## config.mk

```make
export PLATFORM = ihp-sg13g2
export DESIGN_NAME = fifo_word_packer
export DESIGN_NICKNAME = d
export VERILOG_FILES = /design/src/rtl/fifo_pkg.sv /design/src/rtl/fifo_word_packer.sv
export SDC_FILE = /design/constraint.sdc
export NUM_CORES = 1
export LEC_CHECK = 0
export ABC_AREA = 1
export ABC_CLOCK_PERIOD_IN_PS = 2700
export BUFFER_PORTS_ARGS = -buffer_cell sg13g2_buf_2
export CAP_MARGIN = 20
export CORE_ASPECT_RATIO = 0.9
export CORE_MARGIN = 30
export CORE_UTILIZATION = 59
export DETAILED_ROUTE_END_ITERATION = 8
export PLACE_DENSITY = 0.82
export SLEW_MARGIN = 10
export SYNTH_ARGS = -nofsm -noshare
export SYNTH_HDL_FRONTEND = slang
export SYNTH_SLANG_ARGS = --single-unit
```

## constraint.sdc

```tcl
create_clock -name clk -period 2.7 [get_ports clk]
set_clock_uncertainty 0.1 [all_clocks]
set_input_delay 0.405 -clock clk [delete_from_list [all_inputs] [get_ports clk]]
set_output_delay 0.405 -clock clk [all_outputs]
set_load 0.02 [all_outputs]
```

## src/rtl/fifo_pkg.sv

```systemverilog
// Shared types and helpers for the byte FIFO and the word packer that drains it.
package fifo_pkg;

  localparam int BYTE_W = 8;

  typedef logic [BYTE_W-1:0] byte_t;

  typedef enum logic {FILL, HOLD} packer_state_e;

  // Low 'count' bits set, clipped to word_bytes lanes (max 8).
  function automatic logic [7:0] keep_mask(input logic [3:0] count, input int word_bytes);
    logic [7:0] m;
    m = '0;
    for (int i = 0; i < 8; i++) begin
      if ((i < int'(count)) && (i < word_bytes)) m[i] = 1'b1;
    end
    return m;
  endfunction

endpackage

```

## src/rtl/fifo_word_packer.sv

```systemverilog
// Drains the byte FIFO and packs WORD_BYTES bytes little-endian into a valid/ready word,
// with flush-driven partial words and a sticky byte-accounting error flag.
module fifo_word_packer
  import fifo_pkg::*;
#(
  parameter int WORD_BYTES = 4
) (
  input  logic                         clk,
  input  logic                         rst,
  input  logic                         fifo_is_empty,
  input  logic [BYTE_W-1:0]            fifo_read_data,
  output logic                         fifo_read_ctrl,
  input  logic                         flush,
  output logic                         out_valid,
  input  logic                         out_ready,
  output logic [BYTE_W*WORD_BYTES-1:0] out_data,
  output logic [WORD_BYTES-1:0]        out_keep,
  output logic                         busy,
  output logic                         error
);

  localparam int LANE_LOG2 = $clog2(WORD_BYTES) + 1;
  localparam int OCC_W     = LANE_LOG2 + 1;

  packer_state_e         state_q, state_d;
  logic [LANE_LOG2-1:0]  fill_count_q, fill_count_d;
  logic                  rd_pending_q;
  logic                  flush_pending_q, flush_pending_d;
  logic [WORD_BYTES-1:0] keep_q, keep_d;
  byte_t                 lanes_q [WORD_BYTES];
  logic [31:0]           bytes_popped_q, bytes_emitted_q;
  logic                  error_q;

  logic                  handshake, capture_full, flush_emit;
  logic [OCC_W-1:0]      occupancy;
  logic [7:0]            flush_mask;
  logic [LANE_LOG2:0]    keep_pop;

  // An in-flight byte already owns a lane, so it counts toward the word.
  assign occupancy      = OCC_W'(fill_count_q) + OCC_W'(rd_pending_q);
  assign fifo_read_ctrl = (state_q == FILL) && !fifo_is_empty && !flush_pending_q &&
                          (occupancy < OCC_W'(WORD_BYTES));

  assign handshake    = (state_q == HOLD) && out_ready;
  assign capture_full = rd_pending_q && (fill_count_q == LANE_LOG2'(WORD_BYTES - 1));
  assign flush_emit   = (state_q == FILL) && flush_pending_q && !rd_pending_q &&
                        (fill_count_q != '0);
  assign flush_mask   = keep_mask(4'(fill_count_q), WORD_BYTES);

  assign out_valid = (state_q == HOLD);
  assign out_keep  = keep_q;
  assign busy      = (fill_count_q != '0) || rd_pending_q || flush_pending_q;
  assign error     = error_q;

  always_comb begin
    state_d         = state_q;
    fill_count_d    = fill_count_q;
    keep_d          = keep_q;
    flush_pending_d = flush_pending_q;
    case (state_q)
      FILL: begin
        if (flush) flush_pending_d = 1'b1;
        if (rd_pending_q) fill_count_d = fill_count_q + LANE_LOG2'(1);
        if (capture_full) begin
          state_d = HOLD;
          keep_d  = '1;
        end else if (flush_emit) begin
          state_d = HOLD;
          keep_d  = flush_mask[WORD_BYTES-1:0];
        end else if (flush_pending_q && !rd_pending_q && (fill_count_q == '0)) begin
          // Nothing buffered: the flush completes without producing a word.
          flush_pending_d = 1'b0;
        end
      end
      HOLD: begin
        if (out_ready) begin
          state_d         = FILL;
          fill_count_d    = '0;
          keep_d          = '0;
          flush_pending_d = 1'b0;
        end
      end
      default: state_d = FILL;
    endcase
  end

  always_comb begin
    keep_pop = '0;
    for (int i = 0; i < WORD_BYTES; i++) begin
      keep_pop = keep_pop + (LANE_LOG2 + 1)'(keep_q[i]);
    end
  end

  always_ff @(posedge clk) begin
    if (rst) begin
      state_q         <= FILL;
      fill_count_q    <= '0;
      rd_pending_q    <= 1'b0;
      flush_pending_q <= 1'b0;
      keep_q          <= '0;
      bytes_popped_q  <= '0;
      bytes_emitted_q <= '0;
      error_q         <= 1'b0;
    end else begin
      state_q         <= state_d;
      fill_count_q    <= fill_count_d;
      rd_pending_q    <= fifo_read_ctrl;
      flush_pending_q <= flush_pending_d;
      keep_q          <= keep_d;
      bytes_popped_q  <= bytes_popped_q + 32'(fifo_read_ctrl);
      if (handshake) bytes_emitted_q <= bytes_emitted_q + 32'(keep_pop);
      error_q <= error_q | (bytes_emitted_q > bytes_popped_q);
    end
  end

  // Lanes are cleared on handshake so unused lanes of a partial word read as zero.
  always_ff @(posedge clk) begin
    for (int i = 0; i < WORD_BYTES; i++) begin
      if (rst || handshake) begin
        lanes_q[i] <= '0;
      end else if (rd_pending_q && (fill_count_q == LANE_LOG2'(i))) begin
        lanes_q[i] <= fifo_read_data;
      end
    end
  end

  for (genvar gi = 0; gi < WORD_BYTES; gi++) begin : g_pack
    assign out_data[BYTE_W*gi +: BYTE_W] = lanes_q[gi];
  end

endmodule

```

* Yosys cells after proc, flatten, opt, wreduce, memory -nomap -nowiden
Memory sizes are Yosys's and may differ from the RTL's.
Cells that the tools add are included.
** Operators by class
- $add $sub $neg :: 7
- $mul :: 0
- Div/mod/pow operators :: 0
- $lt $le $gt $ge :: 6
- Eq/ne operators :: 6
- Shift-type cells :: 0
- Muxes and demuxes :: 39
- Bitwise operators :: 6
- Reductions and logical operators :: 23
** Operators by type and width (count)
- $add A32 B1 Y32 :: 1
- $add A32 B4 Y32 :: 1
- $gt A32 B32 Y1 :: 1
- $mux W8 :: 4
- $mux W1 :: 26
- $logic_and A1 B1 Y1 :: 13
- $mux W4 :: 3
- $add A3 B1 Y4 :: 2
- $pmux W4 S2 :: 1
- $eq A3 B2 Y1 const B :: 2
- $lt A1 B3 Y1 const A :: 2
- $lt A2 B3 Y1 const A :: 2
- $mux W3 :: 2
- $pmux W3 S2 :: 1
- $or A1 B1 Y1 :: 5
- $lt A4 B3 Y1 const B :: 1
- $ne A2 B2 Y1 const B :: 2
- $pmux W1 S2 :: 2
- $reduce_and A2 Y1 :: 2
- $add A2 B1 Y3 :: 1
- $add A3 B1 Y3 const B :: 1
- $eq A3 B1 Y1 const B :: 1
- $logic_not A1 Y1 :: 3
- $logic_not A3 Y1 :: 1
- other kinds (5) :: 7
** Word-level totals
- Register bits :: 75
- Latch bits :: 0
- RAM bits :: 32
- Memory bits (read-only) :: 0
- Bits of input ports :: 13
- Memories kept :: 1
** Memories
- lanes_q :: depth 4, width 8, rd ports 4, clocked after Yosys merged registers in 0, wr ports 4, RTL line fifo_word_packer.sv:30 : byte_t lanes_q [WORD_BYTES];

* Longest topological paths before layout
Gate-level depths: netlist (run 1).
- Word-level depth :: 7
- Gate-level depth with buffers :: 25

* Least setup slack after synthesis (run 1)
No wires, ideal clock.
- Kind :: input-to-reg
- From :: input port fifo_is_empty
- To :: register bytes_popped_q[24]
- Library setup time :: 0.126 ns
- Data arrival time :: 2.321 ns
- Setup slack :: 0.153 ns
- Stages on the path :: 17
- Path buffers :: 0
- Path through :: nand3b_1 > nor3_2 > nand4_1 > nor3_2 > inv_2 > nor3_2 > nand2_2 > nor3_2 > nand2_2 > nor4_2 > nand2_2 > nor4_2 > nand2_2 > nor3_2 > nand2_2 > nor3_1 > nor3_2
** On the way
- Word-level cells in the longest chain between the ends :: 5
** RTL lines
- start: declaration :: RTL line fifo_word_packer.sv:10 : input logic fifo_is_empty,
- $logic_not A1 Y1 :: RTL line fifo_word_packer.sv:41 : assign fifo_read_ctrl = (state_q == FILL) && !fifo_is_empty && !flush_pending_q &&
- $logic_and A1 B1 Y1 (3 in series) :: RTL line fifo_word_packer.sv:41
- $add A32 B1 Y32 :: RTL line fifo_word_packer.sv:110 : bytes_popped_q <= bytes_popped_q + 32'(fifo_read_ctrl);
- end signal: assignment :: RTL line fifo_word_packer.sv:110
- end: declaration :: RTL line fifo_word_packer.sv:31 : logic [31:0] bytes_popped_q, bytes_emitted_q;
No other way between the ends.
A chain may end at the register's enable or synchronous reset.

* Worst setup path after layout (run 1)
- From :: register fill_count_q[0]
- To :: register bytes_popped_q[24]
** On the way
- Word-level cells in the longest chain between the ends :: 4
** RTL lines
- start: declaration :: RTL line fifo_word_packer.sv:26 : logic [LANE_LOG2-1:0] fill_count_q, fill_count_d;
- start signal: assignment :: RTL line fifo_word_packer.sv:106 : fill_count_q <= fill_count_d;
- $add A3 B1 Y4 :: RTL line fifo_word_packer.sv:40 : assign occupancy = OCC_W'(fill_count_q) + OCC_W'(rd_pending_q);
- $lt A4 B3 Y1 :: RTL line fifo_word_packer.sv:42 : (occupancy < OCC_W'(WORD_BYTES));
- $logic_and A1 B1 Y1 :: RTL line fifo_word_packer.sv:41
- $add A32 B1 Y32 :: RTL line fifo_word_packer.sv:110
No other way between the ends.

==> impl_metrics.yaml, run 1 <==
timing:
  slew_viol_final: 0
  drv_fanout: 1
  fin_crit_ns: 2.57
  whs_ns: 0.168
  fin_crit_sh: 0.951
  finalHoldViolations: 0
  max_slew.worst_pin.slew_ns: 0.352
  setup_viol: 0
  max_slew_margin: 0.860
  setup_tns_ns: 0
  max_freq_ghz: 0.389
worst_setup_path:
  arrival_ns: 2.68
  cp_slowest_stage_delay_ns: 0.23
  cp-end-kind: "flip-flop"
  path_class: "reg -> reg"
  worstPathMaxFanout: 7
  cp-start-kind: "flip-flop"
  crit_required_ns: 2.82
  path_cells: "nand3_1 -> nand2_2 -> nor3_2 -> nand4_1 -> nor3_2 -> inv_2 -> nor3_2 -> nand2_2 -> nor3_2 -> nand2_2 -> nor4_2 -> nand2_2 -> nor4_2 -> nand2_2 -> nor3_2 -> nand2_2 -> nor2_2 -> nor2_1 -> nor3_2"
  critPathSlowestCell: "nor3_2"
  rr_worst_depth: 19
cts:
  clk_pin_slew_ns: 0.04
  htreeDepth: 4
  cts_num_sinks: 107
  insertion_delay_ns: 0.34
  cts_hold_buf: 0
  clockBufferDepth: 2
  numCtsBuffers: 17
  cts_root_buf: "buf_4"
  cts_tree: "built"
power_and_ir_drop:
  p_leak_uw: 0.345
  p_seq_frac: 0.686
  intPower_uw: 2690
  clkPwrFrac: 0.261
  power_density_nw_per_um2: 269
  switchingPower_uw: 518
  p_total_uw: 3200
  p_sw_frac: 0.162
  ir_drop_uv: 5080
  pwr-share-comb: 0.053
logic_synthesis:
  synth_compound_area_frac: 0.0923
  synth_cell_type_count: 30
  synthMuxAreaShare: 0
  yosys.area_share.simple: 0.301
  synthFlopType: "dfrbpq_1"
  yosysWarnings: 1
  ys_seq_area_frac: 0.520
  synth.avg_cell_area_um2: 14.7
  ys_ff_latch: 107
  synthCells: 687
  netlist_area_um2: 10100
  synthXorXnorAreaFrac: 0.0115
  synth_comb_area_leader: "simple AND/OR/NAND/NOR gates"
cells_and_area:
  area.sequential_um2: 5250
  area_growth_pct: 18.3
  multi_input_area_um2: 4110
  diodes: 0
  nFillCells: 798
  drive_above_1_share: 0.122
  postLayoutCellArea_um2: 11900
  final_nets: 902
die:
  initial_utilization: 0.607
  die_h_um: 184
  nWellTaps: 0
  row_count: 32
  core-area_um2: 16600
  boundaryPins: 53
  dieArea_um2: 36400
  fp.dieW_um: 198
run_status:
  outcome: "finished, violations left"
  violations: "max-fanout violations"
drt:
  drt-metal2-wl_mm: 11.2
  drt_iter0_drc: 338
  wl_metal3_mm: 7.73
  wl_per_cell_um: 22.4
  remaining_drc_errors: 0
  wl_mm: 20.0
  dr.pass1.iters: 5
  dr_wl_metal4_mm: 1.05
  viasPerCell: 5.74
  dr_total_vias: 5117
  ant_nets: 0
place:
  placed_area_um2: 11400
  hpwl_mm: 15.9
  numPortBuffers: 52
  routabilityCongestion: 0.499
worst_hold_path:
  holdCritPathClass: "in -> reg"
  whs_path_depth: 3
global_route:
  grt_pass1_wl_mm: 30.8
  grt_pass1_vias: 4853
  grt_start_max_net_pins: 17
  overflow: 0
  grt_usage: 0.0727
  antenna_found_initial: 0
run:
  drv_cap: 0
path summary, 6_finish.rpt:
kind / startpoint / end / slack (ns)
max reg2reg: fill_count_q[0]$_SDFFE_PP0P_ / bytes_popped_q[24]$_SDFF_PP0_ / 0.13
min reg2reg: error$_SDFF_PP0_ / error$_SDFF_PP0_ / 0.19
min: flush / flush_pending_q$_SDFFE_PP0P_ / 0.17
max: fill_count_q[0]$_SDFFE_PP0P_ / bytes_popped_q[24]$_SDFF_PP0_ / 0.13
synthesized netlist by cell type, types with 5 or more instances:
library cell,count,area share
nor3_2,7,0.011
nor2_2,5,0.0054
nor2_1,109,0.079
nand2_2,6,0.0065
buf_1,12,0.0086
a22oi_1,14,0.015
nor2b_1,7,0.0063
nand4_1,15,0.016
nor3_1,74,0.067
nor4_1,10,0.011
nand2_1,80,0.058
a21oi_1,26,0.023
dfrbpq_1,107,0.52
xnor2_1,8,0.012
inv_1,105,0.057
nand3_1,14,0.013
nand3b_1,6,0.0076
o21ai_1,54,0.049
nand2b_1,9,0.0081
flip-flops by register name, indices dropped and copies added (netlist names):
signal,flops
bytes_emitted_q,32
bytes_popped_q,32
lanes_q,32
out_keep,4
fill_count_q,3
error,1
flush_pending_q,1
out_valid,1
rd_pending_q,1
layout make-up:
class / count / share of cell area
Multi-Input combinational cell: 457 / 0.345
Inverter: 108 / 0.0509
Clock inverter: 5 / 0.00228
Clock buffer: 17 / 0.0329
Timing Repair Buffer: 91 / 0.0633
Sequential cell: 107 / 0.441
Tie cell: 107 / 0.0652
critical path: cells and delay by family (launching register included):
kind / cells / cell delay (ns)
buf+inv: 1 / 0.08
simple gates: 18 / 2.03
flops: 1 / 0.22
timing repair:
item	in CTS	in global routing
setup buffers	1	13
gates resized for setup	0	15
pin swaps	2	11
setup endpoints to repair	1	12
gates cloned	0	0
per-layer routing:
| layer | share of wire | global-route usage | vias to the layer above |
|---|---|---|---|
| Metal1 | - | - | 2641 |
| Metal3 | 0.39 | 0.104 | 201 |
| Metal2 | 0.56 | 0.195 | 2273 |
| Metal4 | 0.052 | 0.00281 | 2 |
| Metal5 | 0.00055 | 0 | - |
kinds of logic (layout without fill, tap and decap cells):
family                    after synthesis  in the layout
and+or+nand+nor                       351            351
buffers and inverters                 122            221
DFF                                   107            107
AOI/OAI and AO/OA                      98             98
xor gates and xnor gates                8              8
other                                   1            107
cell usage in the layout, fill, tap and decap left out, types with 6 or more instances in the layout:
cell type / count
a21oi_1: 26
a22oi_1: 14
buf_1: 39
buf_2: 52
buf_8: 16
dfrbpq_1: 101
dfrbpq_2: 6
inv_1: 109
nand2_1: 74
nand2_2: 12
nand2b_1: 9
nand3_1: 14
nand3b_1: 6
nand4_1: 15
nor2_1: 108
nor2_2: 6
nor2b_1: 7
nor3_1: 73
nor3_2: 8
nor4_1: 10
o21ai_1: 54
tiehi: 107
xnor2_1: 8
metrics by stage:
step,setup WS [ns],instances,utilization
6_report,0.131,892,0.718
5_1_grt,-0.0344,892,0.718
3_5_place_dp,-0.000125,856,0.684
4_1_cts,0.0219,879,0.709
3_3_place_gp,0.104,856,0.684
2_1_floorplan,0.153,793,-
power groups by stage:
| stage | combinational (uW) | clock, uW | sequential (uW) |
|---|---|---|---|
| floorplan | 105 | 0 | 2220 |
| global placement | 161 | 0 | 2220 |
| detailed placement | 166 | 0 | 2220 |
| CTS | 167 | 846 | 2200 |
| global route | 190 | 897 | 2200 |
| finish | 170 | 837 | 2200 |
No activity file was read; power rests on OpenSTA's default activity.
==> run 2: changes to the inputs <==
Settings changed: ABC_CLOCK_PERIOD_IN_PS 2700 to 3350, CORE_UTILIZATION 59 to 50, PLACE_DENSITY 0.82 to 0.71.
Clock period 2.7 ns to 3.35 ns, I/O delays scaled along.
==> run 2 against run 1 <==
Power fell by 6.7%. The run still ends with max-fanout violations unresolved. Combinational power fell by 21%. Setup slack improved by 0.36 ns. Largest power group unchanged. Die area rose by 12%. Hold slack improved by 0.019 ns. Critical path depth did not move. Sequential share of layout area fell by 0.59 points.
==> impl_metrics.yaml, run 2 (synthesized netlist as in run 1, its figures left out) <==
worst_setup_path:
  cp-start-kind: "input port"
  arrival_ns: 2.93
  crit_top_cell: "nor3_2"
  endpoint: "bytes_popped_q[24]$_SDFF_PP0_"
  rr_worst_depth: 19
  path_cells: "buf_2 -> nand3b_1 -> nor3_2 -> nand4_1 -> nor3_2 -> inv_2 -> nor3_2 -> nand2_2 -> nor3_2 -> nand2_2 -> nor4_2 -> nand2_2 -> nor4_2 -> nand2_2 -> nor3_2 -> nand2_2 -> nor2_2 -> nor2_1 -> nor3_2"
  cp_slowest_stage_delay_ns: 0.26
  cp_top_family: "simple AND/OR/NAND/NOR gates"
  crit_required_ns: 3.42
  r2r_setup_slack_ns: 0.52
  cp-end-kind: "flip-flop"
  worstReg2RegEnd: "bytes_popped_q[24]$_SDFF_PP0_"
  crit_start: "fifo_is_empty"
  cp_num_cells: 19
  r2r_start: "out_valid$_SDFF_PP0_"
  worstPathMaxFanout: 5
  critPathSlowestCell: "nor3_2"
  path_class: "in -> reg"
  path_buf_inv: 2
timing:
  slew_viol_final: 0
  max_slew_margin: 0.875
  rsz0062_at_grt: "false"
  setup_tns_ns: 0
  drv_fanout: 1
  fin_crit_sh: 0.853
  max_slew.worst_pin.slew_ns: 0.313
  finalHoldViolations: 0
  fin_crit_ns: 2.86
  setup_viol: 0
  max_freq_ghz: 0.350
cts:
  cts_num_sinks: 107
  numCtsBuffers: 17
  clockBufferDepth: 2
  htreeDepth: 4
  clk_pin_slew_ns: 0.03
  insertion_delay_ns: 0.30
  cts_root_buf: "buf_8"
  cts_hold_buf: 0
  post_cts_resized: 0
  cts_tree: "built"
  cts_setup_buffers: 0
drt:
  ant_nets: 0
  remaining_drc_errors: 0
  viasPerCell: 5.54
  dr.pass1.iters: 4
  drt_iter0_drc: 283
  wl_per_cell_um: 21.8
  wl_mm: 18.9
  dr_total_vias: 4811
die:
  initial_utilization: 0.510
  fp.dieW_um: 210
  nWellTaps: 0
  die_h_um: 195
  boundaryPins: 53
  dieArea_um2: 40800
  row_count: 35
  core-area_um2: 19700
place:
  numPortBuffers: 52
  routabilityCongestion: 0.504
  hpwl_mm: 15.2
power_and_ir_drop:
  p_leak_uw: 0.536
  ir_drop_uv: 5580
  power_density_nw_per_um2: 248
global_route:
  grtUsagemetal4: 0
  overflow: 0
  grt_pass1_vias: 4880
  grt_start_max_net_pins: 17
  top_usage_layer: "Metal2"
  grt_usage: 0.0623
  antenna_found_initial: 0
  grt_util_metal2: 0.160
  grt_pass1_wl_mm: 30.2
  grt_use_metal3: 0.0958
run_status:
  outcome: "finished, violations left"
  violations: "max-fanout violations"
cells_and_area:
  drive_above_1_share: 0.108
  final_util: 0.610
  area_growth_pct: 19.6
  final_common_cell: "inv_1"
  reg_top3: "bytes_emitted_q x32, bytes_popped_q x32, lanes_q x32"
  diodes: 0
  final_cell_mix: "inv_1, nor2_1, dfrbpq_1, tiehi, nand2_1"
  final_nets: 878
run:
  drv_cap: 0
worst_hold_path:
  holdCritPathClass: "reg -> reg"
## run 2: changes by cell type in the layout (fill, tap and decap cells not counted), sizes merged
cell  change
buf      -24
## run 2: how the worst min path moves through the flow
stage | startpoint | endpoint | slack [ns] | depth (start not counted)
6_report | lanes_q[1][9]$_SDFFCE_PN0P_ | lanes_q[1][9]$_SDFFCE_PN0P_ | 0.19 | 2
4_1_cts | lanes_q[1][9]$_SDFFCE_PN0P_ | lanes_q[1][9]$_SDFFCE_PN0P_ | 0.19 | 2
3_3_place_gp | lanes_q[0][6]$_SDFFCE_PN0P_ | lanes_q[0][6]$_SDFFCE_PN0P_ | 0.18 | 2
2_1_floorplan | bytes_emitted_q[31]$_SDFFE_PP0P_ | bytes_emitted_q[31]$_SDFFE_PP0P_ | 0.18 | 1
3_5_place_dp | lanes_q[1][6]$_SDFFCE_PN0P_ | lanes_q[1][6]$_SDFFCE_PN0P_ | 0.18 | 2
5_1_grt | lanes_q[0][2]$_SDFFCE_PN0P_ | lanes_q[0][2]$_SDFFCE_PN0P_ | 0.21 | 2
## run 2: routing by layer
metal	up-vias	part of all wire	wire length, um
Metal1	2591	-	-
Metal3	94	0.42	7920
Metal2	2126	0.56	10600
Metal4	0	0.021	388
Metal5	-	0	0
## run 2: stage by stage
| stage | total power [uW] | instance area (um2) | setup slack (ns) | hold WS, ns | instances |
|---|---|---|---|---|---|
| final | 2990 | 12100 | 0.492 | 0.187 | 868 |
| after detailed placement | 1920 | 11300 | 0.237 | 0.181 | 846 |
| after global routing | 3070 | 12100 | 0.262 | 0.208 | 868 |
| after floorplan | 1880 | 10800 | 0.705 | 0.177 | 793 |
| after CTS | 3010 | 12100 | 0.550 | 0.189 | 868 |
| after global placement | 1920 | 11300 | 0.363 | 0.177 | 846 |
## run 2: area by class of cell
type,count,area (um2)
fill,1047,7690
multi-input combinational,457,4080
inverter,108,604
timing repair buffer,67,581
sequential,107,5240
tie,107,777
clock buffer,17,749
clock inverter,5,27.2
## run 2: report_power, final
| part | internal, uW | switching [uW] | total [uW] |
|---|---|---|---|
| combinational | 39.6 | 94.6 | 134 |
| clock | 719 | 363 | 1080 |
| sequential | 1760 | 12.2 | 1770 |
| total | 2520 | 469 | 2990 |
## run 2: worst register-to-register path, stage by stage, from the launching register on
cell and delay (ns):
dfrbpq_1 0.22, inv_8 0.03, nand3b_1 0.17, nor3_2 0.17
nand4_1 0.24, nor3_2 0.27, inv_2 0.08, nor3_2 0.13
nand2_2 0.09, nor3_2 0.13, nand2_2 0.10, nor4_2 0.17
nand2_2 0.11, nor4_2 0.17, nand2_2 0.10, nor3_2 0.13
nand2_2 0.09, nor2_2 0.08, nor2_1 0.05, nor3_2 0.06
==> run 3: changes to the inputs <==
Settings changed: CORE_MARGIN 30 to 22, CORE_UTILIZATION 50 to 64, PLACE_DENSITY 0.71 to 0.87.
==> run 3 against run 2 <==
The run still ends with max-fanout violations unresolved. Highest routed layer is now Metal5. Die area is 30% lower. Largest power group unchanged. Sequential power hardly changed. Wire length is 0.39% lower. Fmax is 0.69% lower. Register-to-register slack worse by 0.05 ns. Via count is 5.1% higher. Clock power is 39% lower. Final area is 3.0% lower. Global-route usage is 2.8 points higher. First-iteration DRC count is 1.8% higher. Critical path type is now reg -> reg.
==> impl_metrics.yaml, run 3 (synthesized netlist as in run 1, its figures left out) <==
run_status:
  outcome: "finished, violations left"
  violations: "max-fanout violations"
global_route:
  grt_pass1_vias: 4856
  grt_pass1_wl_mm: 30.2
  overflow: 0
  grt_start_max_net_pins: 17
  grt_usage: 0.0906
  antenna_found_initial: 0
timing:
  rsz0062_at_grt: "false"
  max_slew_margin: 0.862
  slew_viol_final: 0
  setup_viol: 0
  fin_crit_sh: 0.859
  setup_tns_ns: 0
  fin_ws_ns: 0.472
  fin_crit_ns: 2.88
  finalHoldViolations: 0
  max_slew.worst_pin.slew_ns: 0.346
  max_freq_ghz: 0.348
  drv_fanout: 1
drt:
  wl_mm: 18.9
  dr_total_vias: 5058
  wl_metal3_mm: 7.46
  viasPerCell: 5.83
  drt_iter0_drc: 288
  drt-metal2-wl_mm: 10.4
  wl_per_cell_um: 21.7
  dr.pass1.iters: 5
  dr_wl_metal4_um: 960
  remaining_drc_errors: 0
  ant_nets: 0
worst_setup_path:
  worstPathMaxFanout: 7
  cp_slowest_stage_delay_ns: 0.27
  worstReg2RegEnd: "bytes_popped_q[24]$_SDFF_PP0_"
  path_class: "reg -> reg"
  cp-start-kind: "flip-flop"
  rr_worst_depth: 19
  r2r_start: "fill_count_q[0]$_SDFFE_PP0P_"
  r2r_setup_slack_ns: 0.47
  critPathSlowestCell: "nor3_2"
  path_cells: "nand3_1 -> nand2_2 -> nor3_2 -> nand4_1 -> nor3_2 -> inv_2 -> nor3_2 -> nand2_2 -> nor3_2 -> nand2_2 -> nor4_2 -> nand2_2 -> nor4_2 -> nand2_2 -> nor3_2 -> nand2_2 -> nor2_2 -> nor2_1 -> nor3_2"
  cp-end-kind: "flip-flop"
  crit_required_ns: 3.46
  arrival_ns: 2.99
worst_hold_path:
  whs_path_depth: 2
  hold_end: "lanes_q[1][7]$_SDFFCE_PN0P_"
  holdCritPathClass: "reg -> reg"
  hp-start: "lanes_q[1][7]$_SDFFCE_PN0P_"
place:
  hpwl_mm: 14.9
  routabilityCongestion: 0.516
  place_ws_ns: 0.261
  placed_area_um2: 11300
  numPortBuffers: 52
  dpl.cell_count: 846
cells_and_area:
  drive_above_1_share: 0.108
  postLayoutCellArea_um2: 11700
  area.sequential_um2: 5240
  final_nets: 878
  area_growth_pct: 16.1
  final_cell_mix: "inv_1, nor2_1, dfrbpq_1, tiehi, nand2_1"
  stdcell_count: 868
  reg_top3: "bytes_emitted_q x32, bytes_popped_q x32, lanes_q x32"
  final_util: 0.756
  nFillCells: 692
  multi_input_area_um2: 4080
  diodes: 0
  final_common_cell: "inv_1"
cts:
  post_cts_resized: 0
  clk_pin_slew_ns: 0.04
  htreeDepth: 4
  cts_setup_buffers: 0
  cts_num_sinks: 107
  cts_hold_buf: 0
  cts_root_buf: "buf_4"
  cts_tree: "built"
  clockBufferDepth: 2
  numCtsBuffers: 17
  insertion_delay_ns: 0.34
die:
  row_count: 31
  initial_utilization: 0.651
  fp.dieW_um: 176
  nWellTaps: 0
  core-area_um2: 15500
  die_h_um: 163
  boundaryPins: 53
  dieArea_um2: 28700
run:
  drv_cap: 0
power_and_ir_drop:
  p_leak_uw: 0.292
  power_density_nw_per_um2: 219
  ir_drop_uv: 2910
## run 3: cell types whose count changed in the layout (fill, tap and decap cells not counted)
| cell | delta |
|---|---|
| buf_16 | -16 |
| buf_8 | +15 |
| buf_4 | +1 |
## run 3: worst max-delay path by stage
| stage | cells past startpoint | start | endpoint | slack [ns] |
|---|---|---|---|---|
| 2_1_floorplan | 17 | fifo_is_empty | bytes_popped_q[24]$_SDFF_PP0_ | 0.71 |
| 3_3_place_gp | 18 | fifo_is_empty | bytes_popped_q[24]$_SDFF_PP0_ | 0.40 |
| 3_5_place_dp | 19 | fifo_is_empty | bytes_popped_q[24]$_SDFF_PP0_ | 0.26 |
| 4_1_cts | 19 | fill_count_q[0]$_SDFFE_PP0P_ | bytes_popped_q[24]$_SDFF_PP0_ | 0.55 |
| 5_1_grt | 19 | fill_count_q[0]$_SDFFE_PP0P_ | bytes_popped_q[24]$_SDFF_PP0_ | 0.22 |
| 6_report | 19 | fill_count_q[0]$_SDFFE_PP0P_ | bytes_popped_q[24]$_SDFF_PP0_ | 0.47 |
## run 3: cell type report
type,instances,share of cell area
flip-flops and latches,107,0.448
multi-input cells,457,0.348
tie cells,107,0.0664
inverters,108,0.0517
repair buffers,67,0.0496
clock buffers,17,0.0335
clock inverters,5,0.00233
## run 3: worst max-delay path: cells and delay by family (launching register included)
family                 cells  cell delay (ns)
AND/OR/NAND/NOR           18             2.35
buffers and inverters      1             0.08
flip-flops                 1             0.24
## run 3: report_power, final
part           switching (uW)  internal (uW)
clock network             298            365
logic                    94.8           39.5
registers                12.9           1760
total                     406           2160
## run 3: layer usage
metal   share of wire  global-route usage
Metal5         0.0018                   0
Metal2           0.55               0.251
Metal3           0.40               0.127
Metal4          0.051            0.000481
## run 3: through the flow
step,total power [uW],hold WS [ns]
after detailed placement,1920,0.180
after floorplan,1880,0.177
final,2570,0.191
after global placement,1910,0.178
after CTS,2580,0.192
after global routing,2630,0.202
